<file path="config.mk">
export PLATFORM = asap7
export DESIGN_NAME = alu_pipe_flat
export DESIGN_NICKNAME = d
export VERILOG_FILES = /design/src/rtl/alu_pipe_if.sv /design/src/rtl/alu_pipe.sv /design/src/flat_wrapper.sv
export SDC_FILE = /design/constraint.sdc
export NUM_CORES = 1
export LEC_CHECK = 0
export BUFFER_PORTS_ARGS = -buffer_cell BUFx2_ASAP7_75t_R
export CORE_MARGIN = 2
export CORE_UTILIZATION = 40
export CORNER = BC
export CTS_BUF_LIST = BUFx2_ASAP7_75t_R BUFx4_ASAP7_75t_R BUFx8_ASAP7_75t_R
export DETAILED_ROUTE_END_ITERATION = 10
export PLACE_DENSITY = 0.65
export SETUP_SLACK_MARGIN = 5.0
export SYNTH_ARGS = -nofsm -noshare
export SYNTH_HDL_FRONTEND = slang
export SYNTH_SLANG_ARGS = --single-unit
</file>
<file path="constraint.sdc">
# times in ps, capacitances in fF
create_clock -name clock -period 520 [get_ports clock]
set_input_delay 26 -clock clock [delete_from_list [all_inputs] [get_ports clock]]
set_output_delay 26 -clock clock [all_outputs]
set_load 1 [all_outputs]
</file>
<file path="src/rtl/alu_pipe_if.sv">
// alu_pipe_if: operand/opcode request and result/flags response channels of alu_pipe.
interface alu_pipe_if #(
  parameter int WIDTH = 8,
  parameter int OPW = 4
);
  logic in_valid, in_ready, out_valid, out_ready;
  logic jump_flag, zero_flag, carry_flag;
  logic [OPW-1:0] alu_op;
  logic [WIDTH-1:0] input1, input2, out;
  modport master(
    output in_valid, alu_op, input1, input2, out_ready,
    input in_ready, out_valid, out, jump_flag, zero_flag, carry_flag
  );
  modport slave(
    input in_valid, alu_op, input1, input2, out_ready,
    output in_ready, out_valid, out, jump_flag, zero_flag, carry_flag
  );
endinterface

</file>
<file path="src/rtl/alu_pipe.sv">
// alu_pipe: handshaked ALU with single-cycle ops and an iterative shift-add MUL.
module alu_pipe #(
  parameter int WIDTH = 8,
  parameter int OPW = 4
) (
  input logic clock,
  input logic reset_n,
  alu_pipe_if.slave bus
);
  typedef enum logic [1:0] {IDLE, BUSY, HOLD} state_t;
  localparam int CW = $clog2(WIDTH);
  localparam logic [WIDTH-1:0] WV = WIDTH'(WIDTH);
  localparam logic [OPW-1:0] OP_ADD = OPW'(0);
  localparam logic [OPW-1:0] OP_XOR = OPW'(1);
  localparam logic [OPW-1:0] OP_AND = OPW'(2);
  localparam logic [OPW-1:0] OP_ROL = OPW'(3);
  localparam logic [OPW-1:0] OP_MOV = OPW'(4);
  localparam logic [OPW-1:0] OP_LD = OPW'(5);
  localparam logic [OPW-1:0] OP_ST = OPW'(6);
  localparam logic [OPW-1:0] OP_BEQ = OPW'(7);
  localparam logic [OPW-1:0] OP_SUB = OPW'(8);
  localparam logic [OPW-1:0] OP_MUL = OPW'(9);
  state_t state;
  logic [CW-1:0] cnt;
  logic [WIDTH-1:0] a, b, sh, res, result, mcand, mplier, acc, acc_nx;
  logic [2*WIDTH-1:0] rot;
  logic [WIDTH:0] sum;
  logic cy, jmp, legal, jump, zero, carry, valid, accept, is_mul;
  assign a = bus.input1;
  assign b = bus.input2;
  assign bus.in_ready = state == IDLE || (state == HOLD && bus.out_ready);
  assign accept = bus.in_valid && bus.in_ready;
  assign is_mul = bus.alu_op == OP_MUL;
  assign sum = {1'b0, a} + {1'b0, b};
  // rotate via a doubled word so any shift amount wraps the bits around
  assign sh = b % WV;
  assign rot = {a, a} << sh;
  assign acc_nx = mplier[0] ? acc + mcand : acc;
  assign bus.out = result;
  assign bus.out_valid = valid;
  assign bus.jump_flag = jump;
  assign bus.zero_flag = zero;
  assign bus.carry_flag = carry;
  always_comb begin
    res = '0;
    cy = 1'b0;
    jmp = 1'b0;
    legal = 1'b1;
    case (bus.alu_op)
      OP_ADD: {cy, res} = sum;
      OP_XOR: res = a ^ b;
      OP_AND: res = a & b;
      OP_ROL: res = rot[2*WIDTH-1:WIDTH];
      OP_MOV: res = b;
      OP_LD, OP_ST: res = a;
      OP_BEQ: jmp = a == b;
      OP_SUB: begin
        res = a - b;
        cy = a < b;
      end
      default: legal = 1'b0;
    endcase
  end
  always_ff @(posedge clock or negedge reset_n) begin
    if (!reset_n) begin
      state <= IDLE;
      cnt <= '0;
      mcand <= '0;
      mplier <= '0;
      acc <= '0;
      result <= '0;
      jump <= 1'b0;
      zero <= 1'b0;
      carry <= 1'b0;
      valid <= 1'b0;
    end else if (state == BUSY) begin
      acc <= acc_nx;
      mcand <= mcand << 1;
      mplier <= mplier >> 1;
      cnt <= cnt + 1'b1;
      if (cnt == CW'(WIDTH - 1)) begin
        result <= acc_nx;
        zero <= acc_nx == '0;
        carry <= 1'b0;
        jump <= 1'b0;
        valid <= 1'b1;
        state <= HOLD;
      end
    end else if (accept && is_mul) begin
      state <= BUSY;
      cnt <= '0;
      acc <= '0;
      mcand <= a;
      mplier <= b;
      valid <= 1'b0;
    end else if (accept) begin
      result <= res;
      carry <= cy;
      jump <= jmp;
      zero <= legal && res == '0;
      valid <= 1'b1;
      state <= HOLD;
    end else if (state == HOLD && bus.out_ready) begin
      state <= IDLE;
      valid <= 1'b0;
    end
  end
endmodule

</file>
<file path="src/flat_wrapper.sv">
// flat-port wrapper written by rule: the top's interface ports become plain ports
module alu_pipe_flat 
#(
  parameter int WIDTH = 8,
  parameter int OPW = 4
)
  (clock, reset_n, bus_in_valid, bus_alu_op, bus_input1, bus_input2, bus_out_ready, bus_in_ready, bus_out_valid, bus_out, bus_jump_flag, bus_zero_flag, bus_carry_flag);
  alu_pipe_if #(.WIDTH(WIDTH), .OPW(OPW)) bus_i ();
  input logic clock;
  input logic reset_n;
  input wire logic [$bits(bus_i.in_valid)-1:0] bus_in_valid;
  input wire logic [$bits(bus_i.alu_op)-1:0] bus_alu_op;
  input wire logic [$bits(bus_i.input1)-1:0] bus_input1;
  input wire logic [$bits(bus_i.input2)-1:0] bus_input2;
  input wire logic [$bits(bus_i.out_ready)-1:0] bus_out_ready;
  output wire logic [$bits(bus_i.in_ready)-1:0] bus_in_ready;
  output wire logic [$bits(bus_i.out_valid)-1:0] bus_out_valid;
  output wire logic [$bits(bus_i.out)-1:0] bus_out;
  output wire logic [$bits(bus_i.jump_flag)-1:0] bus_jump_flag;
  output wire logic [$bits(bus_i.zero_flag)-1:0] bus_zero_flag;
  output wire logic [$bits(bus_i.carry_flag)-1:0] bus_carry_flag;
  assign bus_i.in_valid = bus_in_valid;
  assign bus_i.alu_op = bus_alu_op;
  assign bus_i.input1 = bus_input1;
  assign bus_i.input2 = bus_input2;
  assign bus_i.out_ready = bus_out_ready;
  assign bus_in_ready = bus_i.in_ready;
  assign bus_out_valid = bus_i.out_valid;
  assign bus_out = bus_i.out;
  assign bus_jump_flag = bus_i.jump_flag;
  assign bus_zero_flag = bus_i.zero_flag;
  assign bus_carry_flag = bus_i.carry_flag;
  alu_pipe #(.WIDTH(WIDTH), .OPW(OPW)) u_core (.clock(clock), .reset_n(reset_n), .bus(bus_i));
endmodule
</file>
Yosys cells after proc, flatten, opt, wreduce, memory -nomap -nowiden
Cells that the tools add are included.
{"block": "totals", "ff_bits": 41, "word_cells": 87}
{"block": "op_classes", "add_sub_neg": 4, "order_cmp": 1, "eq_ne": 15, "shift": 1, "mux": 38, "n_bitwise": 2, "reduce_logical": 16}
{"op": "$mux W8", "n": 11}
{"op": "$pmux W8 S7", "n": 1}
{"op": "$mux W1", "n": 18}
{"op": "$eq A4 B3 Y1 const B", "n": 4}
{"op": "$logic_not A8 Y1", "n": 2}
{"op": "$shl A16 B3 Y16", "n": 1}
{"op": "$mux W2", "n": 5}
{"op": "$add A8 B8 Y9", "n": 1}
{"op": "$reduce_or A9 Y1", "n": 1}
{"op": "$add A8 B8 Y8", "n": 1}
{"op": "$and A8 B8 Y8", "n": 1}
{"op": "$eq A4 B2 Y1 const B", "n": 2}
{"op": "$eq A4 B4 Y1 const B", "n": 2}
{"op": "$eq A8 B8 Y1", "n": 1}
{"op": "$lt A8 B8 Y1", "n": 1}
{"op": "$sub A8 B8 Y8", "n": 1}
{"op": "$xor A8 B8 Y8", "n": 1}
{"op": "$mux W3", "n": 2}
{"op": "$eq A4 B1 Y1 const B", "n": 1}
{"op": "$logic_and A1 B1 Y1", "n": 4}
{"op": "$logic_not A4 Y1", "n": 1}
{"op": "$reduce_bool A2 Y1", "n": 2}
{"op": "$reduce_bool A4 Y1", "n": 1}
{"op": "$add A3 B1 Y3 const B", "n": 1}
{"op": "11 further kinds", "n": 11}

Logic depth before layout (Yosys ltp)
Gate-level depths: netlist of the first run.
{"block": "depth", "ltp_word": 8, "depth_mapped": 16, "mapped_depth_nobuf": 13}

Worst setup path after synthesis of the first run
No wires, ideal clock.
{"block": "synth_timing", "kind": "input-to-reg", "startpoint": "input port bus_input2[0]", "endpoint": "register u_core.zero, in the netlist u_core.bus.zero_flag", "arrival_ps": 312.4, "path_slack_ps": 192.9, "stages": 16, "path_buffers": 3, "path_cell_list": "BUFx6f BUFx6f BUFx4f AND2x2 FAx1 INVx1 FAx1 INVx1 MAJx2 MAJx2 XOR2x2 OA22x2 OA211x2 AND4x2 OA211x2 OA22x2"}
{"block": "synth_via", "elab_chain_len": 7}
{"item": "start, declared", "line": "flat_wrapper.sv:14", "text": "input wire logic [$bits(bus_i.input2)-1:0] bus_input2;"}
{"item": "$sub A8 B8 Y8, or another cell as far along", "line": "alu_pipe.sv:58", "text": "res = a - b;"}
{"item": "$pmux W8 S7 (*)", "line": "alu_pipe.sv:49", "text": "case (bus.alu_op)"}
{"item": "$logic_not A8 Y1 (*)", "line": "alu_pipe.sv:100", "text": "zero <= legal && res == '0;"}
{"item": "$logic_and A1 B1 Y1 (*)", "line": "alu_pipe.sv:100"}
{"item": "$mux W1 (*)", "line": "alu_pipe.sv:96", "text": "end else if (accept) begin"}
{"item": "$mux W1 (*)", "line": "alu_pipe.sv:89", "text": "end else if (accept && is_mul) begin"}
{"item": "$mux W1 (*)", "line": "alu_pipe.sv:76", "text": "end else if (state == BUSY) begin"}
{"item": "end signal, assigned", "line": "alu_pipe.sv:73", "text": "zero <= 1'b0;"}
{"item": "end signal, assigned", "line": "alu_pipe.sv:83", "text": "zero <= acc_nx == '0;"}
{"item": "end signal, assigned", "line": "alu_pipe.sv:100"}
{"item": "end, declared", "line": "alu_pipe.sv:28", "text": "logic cy, jmp, legal, jump, zero, carry, valid, accept, is_mul;"}
Every way passes the cells marked *; elsewhere a longest branch is shown, timed or not. The select of a mux whose other input is x is not followed.
A chain may end at the register's enable or synchronous reset.

Worst setup path in the final report of the first run
{"block": "layout_timing", "startpoint": "register u_core.mcand[0]", "endpoint": "register u_core.zero, in the netlist u_core.bus.zero_flag"}
{"block": "layout_via", "elab_chain_len": 5}
{"item": "start, declared", "line": "alu_pipe.sv:25", "text": "logic [WIDTH-1:0] a, b, sh, res, result, mcand, mplier, acc, acc_nx;"}
{"item": "start signal, assigned", "line": "alu_pipe.sv:78", "text": "mcand <= mcand << 1;"}
{"item": "$add A8 B8 Y8", "line": "alu_pipe.sv:38", "text": "assign acc_nx = mplier[0] ? acc + mcand : acc;"}
{"item": "$mux W8", "line": "alu_pipe.sv:38"}
{"item": "$logic_not A8 Y1", "line": "alu_pipe.sv:83"}
{"item": "$mux W1", "line": "alu_pipe.sv:81", "text": "if (cnt == CW'(WIDTH - 1)) begin"}
{"item": "$mux W1", "line": "alu_pipe.sv:76"}
No other way between the ends. The select of a mux whose other input is x is not followed.

==> metrics.txt, run 1 <==
run status finished with violations; violations in the final reports negative hold slack; Inserted Diodes 0; Final Hold Slack -1.25 ps; end point of the critical path u_core.bus.zero_flag; horizontal die dimension 16.4 um; post-synthesis instance total 482; worst setup path start u_core.mcand[0]; Data arrival, critical path 355 ps; Placeable Area 150 um^2; total wirelength of the detailed-routed design 1460 um; TritonCTS Sinks 40; ports placed on the boundary 37; Period Utilization, post-route 62.4%; post-DR wirelength/cell 2.35 um; slowest stage delay, CP 60 ps; share of final-layout standard cells stronger than drive strength 1 37.2%; post-synthesis instance area 61.5 um^2; number of buffers on the longest clock path 2; clk slew on worst S/H paths 19 ps; async set or reset register ratio after synthesis 100%; Iter 0 DRT Violations 158; post-layout worst setup margin 195 ps; slew of the pin with the lowest slew margin 158 ps; Final Critical Period 325 ps; TritonRoute pass-1 iters 4; Yosys top cell by area DFFASRHQNx1_ASAP7_75t_R; standard cell with the maximum stage delay on the critical path DFFASRHQNx1_ASAP7_75t_R; required time of the worst setup path 550 ps; final slew viol count 0; class of the worst hold path in -> async; pre-CTS worst setup slack 179 ps; GRT Overall Usage 6.46%; total power after layout 654 uW; layout-stage area growth over the synthesis result 6.45%; critical-path maximum fanout 5; max-capacitance violation count 0; total DRC errors in the routed layout 0; most frequent cells after synthesis INVx1_ASAP7_75t_R, DFFASRHQNx1_ASAP7_75t_R, OA211x2_ASAP7_75t_R, NAND2x1_ASAP7_75t_R, AO21x1_ASAP7_75t_R; Clock H-tree levels 2; element type at the critical path start flop; Post-Route Setup TNS 0 ps; Max rail drop VDD 2.28 mV; leakage power 0.0365 uW; r2r endpoint u_core.bus.zero_flag; worst slew margin relative to its limit 50.6%; power per unit of standard cell area 9990 mW/mm^2; sequential area share after synthesis 24.7%; Detail Placement HPWL 1120 um; critical path class reg -> reg; pin count of the biggest net entering global routing 41; cell area after layout 65.4 um^2; nets@finish 557; routed length on M4 139 um; Worst path depth 13; post-cts resize count 0; Inserted Clock Buffers 5; Synth top area share 24.7%; routability-driven placement congestion ratio 0.591; Post-synth top flop DFFASRHQNx1_ASAP7_75t_R; Root Buffer Master BUFx4_ASAP7_75t_R; clock latency reported for the late side of the worst-skew pair 43 ps; achievable clock frequency 3080 MHz; total of hold buffers inserted after clock tree synthesis 0; ordered cell list for the critical path NOR2x1 > FAx1 > INVx1 > FAx1 > MAJx2 > MAJx2 > MAJx2 > MAJx2 > XOR2x2 > AND2x2 > XNOR2x1 > AO31x2 > OA22x2; register bit count reported by yosys 40; highest signal layer in the routed design M5; cell repeated most along the worst path MAJx2_ASAP7_75t_R; reg2reg path depth 13; number of endpoints failing setup at the final stage 0; Critical Path End Type flop; critical register-to-register path startpoint u_core.mcand[0]; antenna viol nets, final 0; Area after DPL 64.7 um^2; Netlist cell types 51; global-route wire length before repair 2250 um; ranking of synthesized cells by area DFFASRHQNx1_ASAP7_75t_R, OA211x2_ASAP7_75t_R, NAND2x1_ASAP7_75t_R; sum of buffers and inverters on the critical path 1; # Post-CTS Setup Buffers 0; warning count from the yosys run 1; via count 4821; WL M2 588 um; std cell rows 45; average via count per standard cell 7.79; Worst R2R Setup Slack 195 ps; M3 wirelength from detailed routing 692 um; utilization of the core after routing 43.8%; number of hold violations in the final report 3; area of the die 269 um^2; Die Y-Extent 16.4 um; dominant cell by count in the synthesized netlist INVx1_ASAP7_75t_R; number of input and output port buffers inserted 36; Synth Area per Inst 0.128 um^2; RSZ-0062 raised after global routing false; cell class contributing the biggest share of worst-path delay adder cells; grt ovf 0; effective utilization at floorplan 41.1%; vias in the first global route 4189; largest clock skew in the final design 2.55 ps; CTS tree built
## worst min-delay path by stage
stage / startpoint / endpoint / slack [ps] / cells past startpoint
floorplan: reset_n / u_core.acc[0] / 9 / 0
global placement: u_core.mplier[1] / u_core.mplier[0] / 38 / 1
detailed placement: u_core.bus.out[0] / u_core.bus.out[0] / 38 / 1
CTS: bus_out_ready / u_core.bus.out_valid / 4 / 3
global route: reset_n / u_core.mplier[4] / 3 / 1
finish: reset_n / u_core.mplier[4] / -1 / 1
## cell families after synthesis
logic type      share of synthesized area (%)
compound gates                           30.5
simple gates                             21.4
buf+inv                                  10.3
flops                                    24.7
xor+xnor                                 7.11
fa+ha+maj                                5.93
other cells                            0.0711
## layout make-up
cell class / instances / area, um^2
clock buffers: 5 / 0.510
clock inverters: 3 / 0.219
fillers: 755 / 84.1
inverters: 51 / 2.60
multi-input cells: 354 / 40.0
flip-flops and latches: 40 / 15.2
well taps: 90 / 2.62
tie cells: 40 / 1.75
repair buffers: 36 / 2.62
## sequential cells by signal (all words and copies together) (netlist names)
register	flops
u_core.bus.out_valid	1
u_core.acc	8
u_core.bus.zero_flag	1
u_core.mcand	8
u_core.bus.jump_flag	1
u_core.mplier	8
u_core.bus.carry_flag	1
u_core.state	1
u_core.bus.out	8
u_core.cnt	3
## where the power goes
part / switching [uW] / internal, uW / leakage [uW] / total, uW
logic: 166 / 198 / 0.0314 / 364
registers: 52.0 / 169 / 0.00455 / 221
clock network: 42.4 / 26.2 / 0.000527 / 68.6
## metrics by stage
step	hold WS, ps	instances
6_report	-1.25	619
5_1_grt	2.93	619
4_1_cts	3.55	619
3_5_place_dp	38.4	611
3_3_place_gp	38.0	611
2_1_floorplan	9.10	521
## metal layers
metal	GRT usage [%]	vias up
M1	-	1760
M2	16.0	2745
M3	12.6	293
M4	1.12	23
M5	1.49	0
M6	0	0
M7	0	-
## layout by cell type (no fill, tap or decap), types with 8 or more instances in the layout
cell type | Yosys | routed
AND3x1_ASAP7_75t_R | 8 | 8
DFFASRHQNx1_ASAP7_75t_R | 40 | 40
OR4x1_ASAP7_75t_R | 8 | 8
OA211x2_ASAP7_75t_R | 38 | 38
OR3x1_ASAP7_75t_R | 26 | 26
TIEHIx1_ASAP7_75t_R | 1 | 40
INVx1_ASAP7_75t_R | 42 | 42
OAI21x1_ASAP7_75t_R | 16 | 16
AOI21x1_ASAP7_75t_R | 22 | 22
XOR2x2_ASAP7_75t_R | 10 | 10
AO21x1_ASAP7_75t_R | 27 | 27
MAJx2_ASAP7_75t_R | 20 | 20
NOR2x1_ASAP7_75t_R | 16 | 16
AO221x1_ASAP7_75t_R | 14 | 14
AND2x2_ASAP7_75t_R | 24 | 24
AND4x1_ASAP7_75t_R | 8 | 8
NAND2x1_ASAP7_75t_R | 32 | 32
BUFx2_ASAP7_75t_R | 17 | 36
XNOR2x2_ASAP7_75t_R | 14 | 14
OA21x2_ASAP7_75t_R | 14 | 14
OR2x2_ASAP7_75t_R | 8 | 8
Power figures use the tool's default switching activity.
==> run 2, diff against run 1 <==
--- a/config.mk
+++ b/config.mk
@@ -11,7 +11,7 @@
 export CORNER = BC
 export CTS_BUF_LIST = BUFx2_ASAP7_75t_R BUFx4_ASAP7_75t_R BUFx8_ASAP7_75t_R
 export DETAILED_ROUTE_END_ITERATION = 10
-export PLACE_DENSITY = 0.65
+export PLACE_DENSITY = 0.67
 export SETUP_SLACK_MARGIN = 5.0
 export SYNTH_ARGS = -nofsm -noshare
 export SYNTH_HDL_FRONTEND = slang
==> constraint.sdc (replaced) <==
# times in ps, capacitances in fF
create_clock -name clock -period 290 [get_ports clock]
set_input_delay 14.5 -clock clock [delete_from_list [all_inputs] [get_ports clock]]
set_output_delay 14.5 -clock clock [all_outputs]
set_load 1 [all_outputs]
==> metrics.txt, run 2 (same netlist as run 1, synthesis figures left out) <==
most frequent cells in the layout INVx1_ASAP7_75t_R, DFFASRHQNx1_ASAP7_75t_R, TIEHIx1_ASAP7_75t_R; achievable clock frequency 3270 MHz (+6.2%); Iter 0 DRT Violations 193 (+22%); global-route wire length before repair 2310 um (+2.6%); Final Critical Period 306 ps (-19.0 ps); WL M2 575 um (-2.2%); run status finished with violations; average via count per standard cell 7.63 (-2.0%); cell area after layout 68.8 um^2 (+5.1%); clock latency reported for the late side of the worst-skew pair 43 ps (about the same); M3 wirelength from detailed routing 720 um (+4.0%); largest clock skew in the final design 2.96 ps (+0.403 ps); standard cell with the maximum stage delay on the critical path DFFASRHQNx1_ASAP7_75t_R; routability-driven placement congestion ratio 0.581 (-1.8%); cell class contributing the biggest share of worst-path delay adder cells; slowest stage delay, CP 47 ps (-13 ps); slew of the pin with the lowest slew margin 142 ps (-15.9 ps); Max rail drop VDD 5.16 mV (+130%); number of input and output port buffers inserted 36 (unchanged); antenna viol nets, final 0 (unchanged); critical-path maximum fanout 2 (-3); number of hold violations in the final report 1 (-2); Detail Placement HPWL 1170 um (+4.3%); clk slew on worst S/H paths 19 ps (about the same); Data arrival, critical path 336 ps (-19 ps); number of endpoints failing setup at the final stage 3 (+3); pre-CTS worst setup slack -13.4 ps (-192 ps); share of final-layout standard cells stronger than drive strength 1 41.1% (+3.9 points); class of the worst hold path in -> async; Die Y-Extent 16.4 um (unchanged); Root Buffer Master BUFx4_ASAP7_75t_R; Fill cells 771 (+2.1%); leakage power 0.0398 uW (+9.0%); sum of buffers and inverters on the critical path 1 (unchanged); Placeable Area 150 um^2 (unchanged); CTS tree built; violations in the final reports negative hold slack, negative setup slack; required time of the worst setup path 320 ps (-230 ps); cell total after placement 640 (+4.7%); cell repeated most along the worst path MAJx2_ASAP7_75t_R; highest signal layer in the routed design M5; power per unit of standard cell area 18400 mW/mm^2 (+85%); post-route non-filler standard cell count 654 (+5.7%); commonest non-fill, non-tap cell in the layout INVx1_ASAP7_75t_R; total DRC errors in the routed layout 0 (unchanged); Period Utilization, post-route 105% (+43 points); Inserted Clock Buffers 5 (unchanged); number of buffers on the longest clock path 2 (unchanged); horizontal die dimension 16.4 um (unchanged); effective utilization at floorplan 41.1% (unchanged); vias in the first global route 4302 (+2.7%); total wirelength of the detailed-routed design 1480 um (+1.9%); post-DR wirelength/cell 2.27 um (-3.6%); TritonRoute pass-1 iters 4 (unchanged); Critical Path End Type flop; via count 4990 (+3.5%); max-capacitance violation count 0 (unchanged); Sequential cell area 15.2 um^2 (unchanged); Inserted Diodes 0 (unchanged); Final Hold Slack -0.0552 ps (+1.19 ps); RSZ-0062 raised after global routing true; Area after DPL 67.3 um^2 (+4.0%); pin count of the biggest net entering global routing 41 (unchanged); ports placed on the boundary 37 (unchanged); critical path class reg -> reg; element type at the critical path start flop; routed length on M4 156 um (+12%); ordered cell list for the critical path NOR2x1 > FAx1 > INVx1 > FAx1 > MAJx2 > MAJx2 > MAJx2 > MAJx2 > XOR2x2 > AND2x4 > XNOR2x1 > AO31x2 > OA22x2; total area of multi-input combinational cells 40.1 um^2 (+0.29%); TritonCTS Sinks 40 (unchanged); Clock H-tree levels 2 (unchanged); GRT Overall Usage 6.63% (+0.17 points); nets@finish 592 (+6.3%); grt ovf 0 (unchanged); final slew viol count 0 (unchanged); area of the die 269 um^2 (unchanged); layout-stage area growth over the synthesis result 11.9%; std cell rows 45 (unchanged); post-layout worst setup margin -15.7 ps (-211 ps); worst slew margin relative to its limit 55.6% (+5.0 points)
run 2: worst register-to-register path, stage delays in order, from the launching register on:
cell	delay (ps)
DFFASRHQNx1_ASAP7_75t_R	47
NOR2x1_ASAP7_75t_R	15
FAx1_ASAP7_75t_R	18
INVx1_ASAP7_75t_R	13
FAx1_ASAP7_75t_R	21
MAJx2_ASAP7_75t_R	28
MAJx2_ASAP7_75t_R	23
MAJx2_ASAP7_75t_R	22
MAJx2_ASAP7_75t_R	20
XOR2x2_ASAP7_75t_R	24
AND2x4_ASAP7_75t_R	14
XNOR2x1_ASAP7_75t_R	18
AO31x2_ASAP7_75t_R	17
OA22x2_ASAP7_75t_R	16
run 2: stage by stage:
| stage | hold slack [ps] | utilization, % | power, uW | setup TNS [ps] |
|---|---|---|---|---|
| final | -0.0552 | 46.0 | 1270 | -28.9 |
| after global routing | 3.60 | 46.0 | 1310 | -60.4 |
| after CTS | 3.49 | 45.9 | 1260 | -22.8 |
| after detailed placement | 38.2 | 45.0 | 1100 | -19.7 |
| after global placement | 37.8 | 45.0 | 1090 | -12.7 |
| after floorplan | -2.40 | - | 997 | -40.0 |
run 2: what timing repair did:
item	CTS	global route
pin swaps	2	11
gates resized for setup	0	1
setup buffers	3	3
cloned	0	0
hold endpoints to repair	21	0
setup endpoints to repair	3	6
hold buffers	2	0
run 2: routing by layer:
layer  track usage, %  vias up
M4               1.41       19
M3               13.2      318
M5               1.34        0
M7                  0        -
M2               16.1     2824
M6                  0        0
M1                  -     1829
run 2: area by class of cell:
type	instances	area share (%)
clock buffer	7	1.25
multi-input combinational	354	58.3
tie	40	2.54
sequential	40	22.0
inverter	51	3.77
tap	90	3.81
clock inverter	1	0.106
timing repair buffer	71	8.22
run 2: report_power, final:
| group | leakage, uW | internal, uW | total, uW | switching [uW] |
|---|---|---|---|---|
| Combinational | 0.0345 | 404 | 735 | 331 |
| Clock | 0.000734 | 74.1 | 147 | 72.8 |
| Sequential | 0.00455 | 303 | 387 | 83.4 |
run 2: path summary, 6_finish.rpt:
kind	cells after the start	endpoint	slack (ps)	from
worst max-delay path	13	u_core.bus.zero_flag	-16	u_core.acc[0]
worst min-delay path	2	u_core.mplier[5]	-0.06	reset_n
worst max register to register	13	u_core.bus.zero_flag	-16	u_core.acc[0]
worst min register to register	1	u_core.mplier[3]	38	u_core.mplier[4]
max in group asynchronous	2	u_core.bus.out[4]	254	reset_n
min in group clock	4	u_core.bus.out_valid	4	bus_out_ready
==> run 3, diff against run 2 <==
--- a/config.mk
+++ b/config.mk
@@ -6,6 +6,7 @@
 export NUM_CORES = 1
 export LEC_CHECK = 0
 export BUFFER_PORTS_ARGS = -buffer_cell BUFx2_ASAP7_75t_R
+export CORE_ASPECT_RATIO = 2
 export CORE_MARGIN = 2
 export CORE_UTILIZATION = 40
 export CORNER = BC
==> metrics.txt, run 3 (same netlist as run 1, synthesis figures left out) <==
pre-CTS worst setup slack -15.8 ps (-2.42 ps); worst slew margin relative to its limit 54.0% (-1.6 points); clock latency reported for the late side of the worst-skew pair 43 ps (about the same); total DRC errors in the routed layout 0 (unchanged); element type at the critical path start flop; pin count of the biggest net entering global routing 41 (unchanged); global-route wire length before repair 2460 um (+6.1%); Clock H-tree levels 2 (unchanged); max-capacitance violation count 0 (unchanged); CTS tree built; violations in the final reports negative hold slack, negative setup slack; antenna viol nets, final 0 (unchanged); required time of the worst setup path 320 ps (about the same); Post-Route Setup TNS -30.1 ps (-1.13 ps); Inserted Clock Buffers 5 (unchanged); RSZ-0062 raised after global routing true; clk slew on worst S/H paths 17 ps (-2 ps); Max rail drop VDD 3.54 mV (-31%); via count 4945 (-0.90%); Final Critical Period 308 ps (+1.78 ps); vias in the first global route 4627 (+7.6%); Final Hold Slack -0.542 ps (-0.487 ps); slew of the pin with the lowest slew margin 147 ps (+4.98 ps); TritonCTS Sinks 40 (unchanged); Detail Placement HPWL 1340 um (+15%); Placeable Area 150 um^2 (+0.43%); Inserted Diodes 0 (unchanged); Root Buffer Master BUFx4_ASAP7_75t_R; M3 wirelength from detailed routing 980 um (+36%); post-layout worst setup margin -17.5 ps (-1.78 ps); number of buffers on the longest clock path 2 (unchanged); total wirelength of the detailed-routed design 1620 um (+9.3%); horizontal die dimension 12.8 um (-22%); GRT Overall Usage 7.08% (+0.45 points); effective utilization at floorplan 40.9% (-0.18 points); Data arrival, critical path 338 ps (about the same); post-DR wirelength/cell 2.34 um (+3.5%); WL M2 454 um (-21%); leakage power 0.0397 uW (-0.27%); achievable clock frequency 3250 MHz (-0.58%); Critical Path End Type flop; power per unit of standard cell area 18100 mW/mm^2 (-2.0%); number of hold violations in the final report 2 (+1); Iter 0 DRT Violations 170 (-12%); routability-driven placement congestion ratio 0.565 (-2.8%); nets@finish 591 (-0.17%); TritonRoute pass-1 iters 4 (unchanged); Fill cells 815 (+5.7%); most frequent cells in the layout INVx1_ASAP7_75t_R, DFFASRHQNx1_ASAP7_75t_R, TIEHIx1_ASAP7_75t_R; Period Utilization, post-route 106% (+0.61 points); layout-stage area growth over the synthesis result 13.6%; run status finished with violations; critical-path maximum fanout 2 (unchanged); average via count per standard cell 7.16 (-6.2%); commonest non-fill, non-tap cell in the layout INVx1_ASAP7_75t_R; largest clock skew in the final design 2.76 ps (-0.194 ps); routed length on M4 73 um (-53%); area of the die 275 um^2 (+2.2%); class of the worst hold path in -> async; Die Y-Extent 21.5 um (+31%); final slew viol count 0 (unchanged); std cell rows 64 (+42%); share of final-layout standard cells stronger than drive strength 1 41.2% (+0.073 points); critical path class reg -> reg; number of input and output port buffers inserted 36 (unchanged); number of endpoints failing setup at the final stage 3 (unchanged); ports placed on the boundary 37 (unchanged); grt ovf 0 (unchanged)
[run 3: final cells by class]
cell class	count	area, um^2	area share (%)
multi-input cells	354	40.0	57.3
flip-flops and latches	40	15.2	21.7
repair buffers	70	5.63	8.06
well taps	128	3.73	5.34
inverters	51	2.61	3.74
tie cells	40	1.75	2.51
clock buffers	7	0.860	1.23
clock inverters	1	0.0729	0.104
[run 3: critical path, stage by stage (launching register included)]
cell,delay [ps]
DFFASRHQNx1_ASAP7_75t_R,46
NOR2x1_ASAP7_75t_R,14
FAx1_ASAP7_75t_R,18
INVx1_ASAP7_75t_R,15
FAx1_ASAP7_75t_R,20
MAJx2_ASAP7_75t_R,25
MAJx2_ASAP7_75t_R,23
MAJx2_ASAP7_75t_R,21
MAJx2_ASAP7_75t_R,20
XOR2x2_ASAP7_75t_R,25
AND2x4_ASAP7_75t_R,14
XNOR2x1_ASAP7_75t_R,18
AO31x2_ASAP7_75t_R,18
OA22x2_ASAP7_75t_R,16
[run 3: metal layers]
| metal | vias up | GRT usage [%] |
|---|---|---|
| M1 | 1827 | - |
| M2 | 2809 | 11.0 |
| M3 | 240 | 18.1 |
| M4 | 67 | 0.833 |
| M5 | 2 | 3.72 |
| M6 | 0 | 0 |
| M7 | - | 0 |
[run 3: final timing paths]
kind                            cells past startpoint                    to         startpoint  slack [ps]
min in group clock                                  4  u_core.bus.out_valid      bus_out_ready           7
worst max register to register                     13  u_core.bus.zero_flag      u_core.acc[0]         -18
worst min-delay path                                2      u_core.mplier[3]            reset_n        -0.5
max in group asynchronous                           2     u_core.bus.out[6]            reset_n         254
worst min register to register                      1     u_core.bus.out[0]  u_core.bus.out[0]          39
worst max-delay path                               13  u_core.bus.zero_flag      u_core.acc[0]         -18
[run 3: stage by stage]
step	hold WS (ps)	cells	instance area [um^2]	util, %	total power, uW
3_5_place_dp	39.5	679	68.6	45.6	1110
3_3_place_gp	38.4	679	68.6	45.6	1100
5_1_grt	5.34	691	69.8	46.5	1300
4_1_cts	5.20	689	69.6	46.4	1250
6_report	-0.542	691	69.8	46.5	1260
2_1_floorplan	-2.40	521	63.4	-	997
[run 3: power breakdown]
group	switching (uW)	total (uW)	internal, uW
clock	71.4	145	74.0
combinational	333	727	394
sequential	86.5	390	304
total	491	1260	771
[run 3: repair_timing]
item / in CTS / in global routing
pin swaps: 0 / 4
resized for setup: 0 / 1
hold buffers: 2 / 0
endpoints found under the setup margin: 3 / 4
setup buffers: 0 / 2
endpoints found under the hold margin: 26 / 0
